**config.mk**
```make
export PLATFORM = asap7
export DESIGN_NAME = program_counter_ras_flat
export DESIGN_NICKNAME = d
export VERILOG_FILES = /design/src/rtl/program_counter_ras_if.sv /design/src/rtl/program_counter_ras.sv /design/src/flat_wrapper.sv
export SDC_FILE = /design/constraint.sdc
export NUM_CORES = 1
export LEC_CHECK = 0
export BUFFER_PORTS_ARGS = -buffer_cell BUFx2_ASAP7_75t_R
export CAP_MARGIN = 25
export CELL_PAD_IN_SITES_DETAIL_PLACEMENT = 0
export CELL_PAD_IN_SITES_GLOBAL_PLACEMENT = 1
export CORE_MARGIN = 0.5
export CORE_UTILIZATION = 43
export CORNER = TC
export DETAILED_ROUTE_END_ITERATION = 8
export GPL_ROUTABILITY_DRIVEN = 0
export GPL_TIMING_DRIVEN = 0
export PLACE_DENSITY = 0.88
export SLEW_MARGIN = 20
export SYNTH_ARGS = -nofsm -noshare
export SYNTH_HDL_FRONTEND = slang
export SYNTH_SLANG_ARGS = --single-unit
```
**constraint.sdc**
```tcl
# times in ps, capacitances in fF
create_clock -name clk_i -period 280 [get_ports clk_i]
set_input_delay 28 -clock clk_i [delete_from_list [all_inputs] [get_ports clk_i]]
set_output_delay 28 -clock clk_i [all_outputs]
set_load 1 [all_outputs]
```
**src/rtl/program_counter_ras_if.sv**
```systemverilog
// program_counter_ras_if: flow-control inputs and pc/return-stack status of the program counter
interface program_counter_ras_if #(
  parameter int ADDR_W    = 8,
  parameter int RAS_DEPTH = 4
);
  localparam int CW = $clog2(RAS_DEPTH) + 1;
  logic              stall_i;
  logic              halt_i;
  logic              resume_i;
  logic              jump_i;
  logic              link_i;
  logic              ret_i;
  logic              branch_i;
  logic              branch_taken_i;
  logic [ADDR_W-1:0] target_i;
  logic [ADDR_W-1:0] pc_o;
  logic [ADDR_W-1:0] ras_top_o;
  logic [CW-1:0]     ras_count_o;
  logic              ras_overflow_o;
  logic              ras_underflow_o;
  logic              halted_o;
  modport master (
    output stall_i, halt_i, resume_i, jump_i, link_i, ret_i, branch_i, branch_taken_i, target_i,
    input  pc_o, ras_top_o, ras_count_o, ras_overflow_o, ras_underflow_o, halted_o
  );
  modport slave (
    input  stall_i, halt_i, resume_i, jump_i, link_i, ret_i, branch_i, branch_taken_i, target_i,
    output pc_o, ras_top_o, ras_count_o, ras_overflow_o, ras_underflow_o, halted_o
  );
endinterface

```
**src/rtl/program_counter_ras.sv**
```systemverilog
// program_counter_ras: fetch-address sequencer with circular return-address stack and halt/resume FSM
module program_counter_ras #(
  parameter int               ADDR_W    = 8,
  parameter int               RAS_DEPTH = 4,
  parameter logic [ADDR_W-1:0] RESET_PC = '0
) (
  input logic                 clk_i,
  input logic                 reset_ni,
  program_counter_ras_if.slave bus
);
  localparam int PW = $clog2(RAS_DEPTH);
  localparam int CW = PW + 1;
  typedef enum logic {RUN, HALTED} state_t;
  state_t            state_q;
  logic [1:0]        sync_q;
  logic [ADDR_W-1:0] pc_q, pc_d, top_q, top_d, pc_inc;
  logic [ADDR_W-1:0] stack_q [RAS_DEPTH];
  logic [PW-1:0]     sp_q, sp_d, sp_m1, sp_m2;
  logic [CW-1:0]     cnt_q, cnt_d;
  logic              ovf_q, unf_q, halted_q;
  logic              act, do_push, do_pop, to_target, empty, full;
  // sync_q[1] releases the core only after reset deassertion has passed two clock edges
  assign act       = sync_q[1] & (state_q == RUN) & ~bus.halt_i & ~bus.stall_i;
  assign do_pop    = act & bus.ret_i;
  assign do_push   = act & ~bus.ret_i & bus.jump_i & bus.link_i;
  assign to_target = act & ~bus.ret_i & (bus.jump_i | (bus.branch_i & bus.branch_taken_i));
  assign empty     = cnt_q == '0;
  assign full      = cnt_q == CW'(RAS_DEPTH);
  assign pc_inc    = pc_q + 1'b1;
  assign sp_m1     = sp_q - 1'b1;
  assign sp_m2     = sp_q - PW'(2);
  always_comb begin
    pc_d  = do_pop && !empty ? stack_q[sp_m1] : to_target ? bus.target_i : act ? pc_inc : pc_q;
    sp_d  = do_pop && !empty ? sp_m1 : do_push ? sp_q + 1'b1 : sp_q;
    cnt_d = do_pop && !empty ? cnt_q - 1'b1 : do_push && !full ? cnt_q + 1'b1 : cnt_q;
    top_d = do_pop ? (cnt_q > CW'(1) ? stack_q[sp_m2] : '0) : do_push ? pc_inc : top_q;
  end
  always_ff @(posedge clk_i or negedge reset_ni) begin
    if (!reset_ni) begin
      sync_q   <= '0;
      state_q  <= RUN;
      halted_q <= 1'b0;
      pc_q     <= RESET_PC;
      sp_q     <= '0;
      cnt_q    <= '0;
      top_q    <= '0;
      ovf_q    <= 1'b0;
      unf_q    <= 1'b0;
    end else begin
      sync_q <= {sync_q[0], 1'b1};
      if (sync_q[1]) begin
        if (state_q == HALTED) begin
          if (bus.resume_i) begin
            state_q  <= RUN;
            halted_q <= 1'b0;
            pc_q     <= RESET_PC;
            sp_q     <= '0;
            cnt_q    <= '0;
            top_q    <= '0;
            ovf_q    <= 1'b0;
            unf_q    <= 1'b0;
          end
        end else if (bus.halt_i) begin
          state_q  <= HALTED;
          halted_q <= 1'b1;
        end else begin
          pc_q  <= pc_d;
          sp_q  <= sp_d;
          cnt_q <= cnt_d;
          top_q <= top_d;
          ovf_q <= ovf_q | (do_push & full);
          unf_q <= unf_q | (do_pop & empty);
        end
      end
    end
  end
  // Storage needs no reset: entries are only read while cnt_q says they were written
  always_ff @(posedge clk_i) begin
    if (do_push) stack_q[sp_q] <= pc_inc;
  end
  assign bus.pc_o            = pc_q;
  assign bus.ras_top_o       = top_q;
  assign bus.ras_count_o     = cnt_q;
  assign bus.ras_overflow_o  = ovf_q;
  assign bus.ras_underflow_o = unf_q;
  assign bus.halted_o        = halted_q;
endmodule

```
**src/flat_wrapper.sv**
```systemverilog
// flat-port wrapper written by rule: the top's interface ports become plain ports
module program_counter_ras_flat 
#(
  parameter int               ADDR_W    = 8,
  parameter int               RAS_DEPTH = 4,
  parameter logic [ADDR_W-1:0] RESET_PC = '0
)
  (clk_i, reset_ni, bus_stall_i, bus_halt_i, bus_resume_i, bus_jump_i, bus_link_i, bus_ret_i, bus_branch_i, bus_branch_taken_i, bus_target_i, bus_pc_o, bus_ras_top_o, bus_ras_count_o, bus_ras_overflow_o, bus_ras_underflow_o, bus_halted_o);
  program_counter_ras_if #(.ADDR_W(ADDR_W), .RAS_DEPTH(RAS_DEPTH)) bus_i ();
  input logic clk_i;
  input logic reset_ni;
  input wire logic [$bits(bus_i.stall_i)-1:0] bus_stall_i;
  input wire logic [$bits(bus_i.halt_i)-1:0] bus_halt_i;
  input wire logic [$bits(bus_i.resume_i)-1:0] bus_resume_i;
  input wire logic [$bits(bus_i.jump_i)-1:0] bus_jump_i;
  input wire logic [$bits(bus_i.link_i)-1:0] bus_link_i;
  input wire logic [$bits(bus_i.ret_i)-1:0] bus_ret_i;
  input wire logic [$bits(bus_i.branch_i)-1:0] bus_branch_i;
  input wire logic [$bits(bus_i.branch_taken_i)-1:0] bus_branch_taken_i;
  input wire logic [$bits(bus_i.target_i)-1:0] bus_target_i;
  output wire logic [$bits(bus_i.pc_o)-1:0] bus_pc_o;
  output wire logic [$bits(bus_i.ras_top_o)-1:0] bus_ras_top_o;
  output wire logic [$bits(bus_i.ras_count_o)-1:0] bus_ras_count_o;
  output wire logic [$bits(bus_i.ras_overflow_o)-1:0] bus_ras_overflow_o;
  output wire logic [$bits(bus_i.ras_underflow_o)-1:0] bus_ras_underflow_o;
  output wire logic [$bits(bus_i.halted_o)-1:0] bus_halted_o;
  assign bus_i.stall_i = bus_stall_i;
  assign bus_i.halt_i = bus_halt_i;
  assign bus_i.resume_i = bus_resume_i;
  assign bus_i.jump_i = bus_jump_i;
  assign bus_i.link_i = bus_link_i;
  assign bus_i.ret_i = bus_ret_i;
  assign bus_i.branch_i = bus_branch_i;
  assign bus_i.branch_taken_i = bus_branch_taken_i;
  assign bus_i.target_i = bus_target_i;
  assign bus_pc_o = bus_i.pc_o;
  assign bus_ras_top_o = bus_i.ras_top_o;
  assign bus_ras_count_o = bus_i.ras_count_o;
  assign bus_ras_overflow_o = bus_i.ras_overflow_o;
  assign bus_ras_underflow_o = bus_i.ras_underflow_o;
  assign bus_halted_o = bus_i.halted_o;
  program_counter_ras #(.ADDR_W(ADDR_W), .RAS_DEPTH(RAS_DEPTH), .RESET_PC(RESET_PC)) u_core (.clk_i(clk_i), .reset_ni(reset_ni), .bus(bus_i));
endmodule
```
==> results.md <==
* Status: finished clean
* Most used cell, CP: BUFx6f
* Worst path bufs/invs at 4
* #FFs+latches synth at 59
* Residual DRC count at 0
* Required time of the critical path at 331 ps
* Starting Density at 44.2%
* Die area at 145 µm²
* CP Class: reg -> reg
* Top delay family on crit path: simple AND/OR/NAND/NOR gates
* H-tree depth at 3
* Drt first pass iters at 3
* Cell count after synthesis at 410
* Setup WS pre-CTS at -10.2 ps
* Vias/cell at 6.95
* Endpoint class of the critical path: flop
* Syn Std Cell Area at 52.3 µm²
* First-pass GRT wire length at 1.75 mm
* Register area share after synthesis at 37.4%
* Final hold vios at 0
* Diodes inserted at 0
* Post-route cell area at 63.4 µm²
* Hold-critical path endpoint: u_core.bus.pc_o[4]
* Final WL at 1.09 mm
* Clock Skew at 4.10 ps
* Clock sink total at 59
* CTS buffer count at 9
* Die Height at 12.0 µm
* DPL Wire Length at 816 µm
* Synth area leader: DFFASRHQNx1
* RSZ-0062 raised after global routing: true
* PwrDens at 16000 nW/µm²
* Routed Antenna Nets at 0
* Clock network latency to the later pin of the worst-skew pair at 63 ps
* CTS tree: built
* Max-cap viol count at 0
* Critical path arrival at 329 ps
* Clock-pin slew on the worst setup and hold paths at 23 ps
* Max Buffers Root-to-Sink at 2
* Dpl cell area at 58.6 µm²
* Crit share post-route at 99.3%
* Final nets at 523
* Critical-path cell list: BUFx6f -> INVx6 -> OR4x2 -> OR4x1 -> BUFx6f -> BUFx12f -> NAND2x2 -> OA21x2
* Largest net degree at the start of global routing at 28
* Crit Reg-Reg Endpoint: u_core.stack_q[1][4]
* Finished Core Util at 53.5%
* Tmin final at 278 ps
* Distinct cells, synth at 35
* Tightest Hold Check Type: in -> reg
* Drt wl/cell at 1.85 µm
* Hold Crit Start: bus_target_i[4]
* Grt ovf at 0
* Power Total at 1.02 mW
* Fill cells at 595
* P_leak at 59.2 nW
* Vias at 4103
* CP Launch Type: flop
* Row count at 40
* Pins Over Slew Limit at 0
* Setup violators final at 0
* Peak Freq at 3.60 GHz
* Area grow syn2layout at 21.1%
* Yosys warns at 1
* Number of global-route vias before repair at 3677
* R2R cell count at 8
* Port Buf Inserts at 38
* Slew headroom at 62.3%
* Worst reg2reg path startpoint: u_core.state_q
* Yosys top cell area share at 19.6%
* Crit-path max FO at 7
* Core area at 118 µm²
* Tot GR Track Use at 9.29%
* Setup ws final at 2.08 ps
* Worst-margin pin slew at 121 ps
* Number of top-level pins at 40
* Starting DRT DRC Count at 89
* WHS Path Cells at 3
* Setup TNS at 0 ps
* R2R setup slack at 2 ps
* Max incr delay on CP at 61 ps
* Die width at 12.0 µm
* Share of cells above drive strength 1 at 38.4%
* Synth area leaders: DFFASRHQNx1 20%, DFFHQNx1 18%, NAND2x1 11%
* Max VDD drop at 8.77 mV
* CTS Root Cell: BUFx4
* Syn avg cell area at 0.128 µm²
* Crit-path slowest cell: DFFASRHQNx1
-- sequential cells by signal, summed over array words and instances (netlist names) --
name and flops:
u_core.stack_q 32, u_core.bus.pc_o 8, u_core.bus.ras_top_o 8, u_core.bus.ras_count_o 3, u_core.sp_q 2, u_core.sync_q 2, u_core.bus.halted_o 1, u_core.bus.ras_overflow_o 1
u_core.bus.ras_underflow_o 1, u_core.state_q 1
-- routing by layer --
metal / vias up / track usage [%] / routed length (µm)
M1: 1582 / - / -
M2: 2228 / 21.7 / 421
M3: 251 / 18.4 / 546
M4: 42 / 2.26 / 94
M5: 0 / 3.14 / 31
M6: 0 / 0 / 0
M7: - / 0 / 0
-- tightest hold or removal path, delay by kind of cell --
kind	cells	cell delay, ps
AO/OA/AOI/OAI	2	46
buffers and inverters	1	15
-- area by class of cell --
| cell class | instances | area (µm²) | area share, % |
|---|---|---|---|
| sequential | 59 | 19.6 | 30.9 |
| buffer | 31 | 3.40 | 5.36 |
| multi-input combinational | 266 | 27.5 | 43.4 |
| inverter | 52 | 2.38 | 3.75 |
| timing repair buffer | 58 | 4.91 | 7.75 |
| clock inverter | 5 | 0.510 | 0.805 |
| clock buffer | 11 | 1.56 | 2.46 |
| tie | 28 | 1.22 | 1.93 |
| tap | 80 | 2.33 | 3.68 |
-- metrics by stage --
stage / std cells / hold WS, ps
after detailed placement: 555 / 47.1
after global routing: 590 / 6.63
after CTS: 585 / 9.25
after floorplan: 437 / 6.84
after global placement: 555 / 47.8
final: 590 / 9.60
-- repair_timing --
item / CTS / global route
setup buffers: 11 / 2
pin swaps: 3 / 4
endpoints found under the setup margin: 12 / 23
hold endpoints to repair: 29 / 0
cloned: 0 / 3
hold buffers: 4 / 0
resized for setup: 5 / 17
-- cell usage after synthesis --
library cell  instances
XOR2x2                1
AND5x1                3
INVx1                50
AND2x2                5
OR5x1                 2
XNOR2x1               1
BUFx2                21
XNOR2x2               4
INVx2                 1
AO32x1               17
BUFx6f                4
AND4x1                5
NAND3x1               1
OR4x2                 2
TIEHIx1               1
OR3x1                13
BUFx4f                3
OA31x2                1
OA211x2              25
AOI22x1               1
AO22x1                5
OA21x2               40
OAI21x1               5
DFFHQNx1             32
OR2x2                 3
AO221x1               4
NAND2x1              66
AOI21x1               4
AND3x1                4
OR4x1                 8
DFFASRHQNx1          27
INVx3                 1
AO21x1               36
NOR2x1               10
BUFx12f               4
-- cells in the final DEF (no fill, tap or decap), types with 5 or more instances in the layout --
master | synthesis | final
AND2x2 | 5 | 5
AND4x1 | 5 | 5
AO21x1 | 36 | 35
AO22x1 | 5 | 5
AO32x1 | 17 | 17
BUFx2 | 21 | 57
BUFx3 | 0 | 11
BUFx4 | 0 | 12
BUFx6f | 4 | 12
DFFASRHQNx1 | 27 | 27
DFFHQNx1 | 32 | 32
INVx1 | 50 | 50
NAND2x1 | 66 | 61
NAND2x2 | 0 | 5
NOR2x1 | 10 | 10
OA211x2 | 25 | 25
OA21x2 | 40 | 40
OAI21x1 | 5 | 5
OR3x1 | 13 | 13
OR4x1 | 8 | 8
TIEHIx1 | 1 | 28
-- how the worst max path moves through the flow --
stage,from,endpoint,slack [ps],cells past startpoint
floorplan,u_core.state_q,u_core.stack_q[0][7],4,8
global placement,u_core.state_q,u_core.stack_q[1][5],-9,8
detailed placement,u_core.state_q,u_core.stack_q[1][5],-10,8
CTS,u_core.state_q,u_core.bus.ras_overflow_o,0.2,7
global route,u_core.state_q,u_core.stack_q[1][4],-4,8
finish,u_core.state_q,u_core.stack_q[1][4],2,8
-- cell families (layout without fill, tap and decap cells) --
group           count (synthesis)  after routing  share of synthesized area [%]
compound gates                138            138                           28.2
flops                          59             59                           37.4
simple gates                  122            122                           21.3
buf+inv                        84            157                           11.1
xor+xnor                        6              6                           1.87
other cells                     1             28                         0.0836
-- power breakdown --
| group | switching, mW | internal (mW) | total, mW | leakage (nW) |
|---|---|---|---|---|
| clock network | 0.109 | 0.119 | 0.228 | 2.74 |
| logic | 0.232 | 0.236 | 0.468 | 45.4 |
| registers | 0.0373 | 0.283 | 0.321 | 11.1 |
| total | 0.378 | 0.638 | 1.02 | 59.2 |
Note: power is estimated with default switching activity, not from simulation.
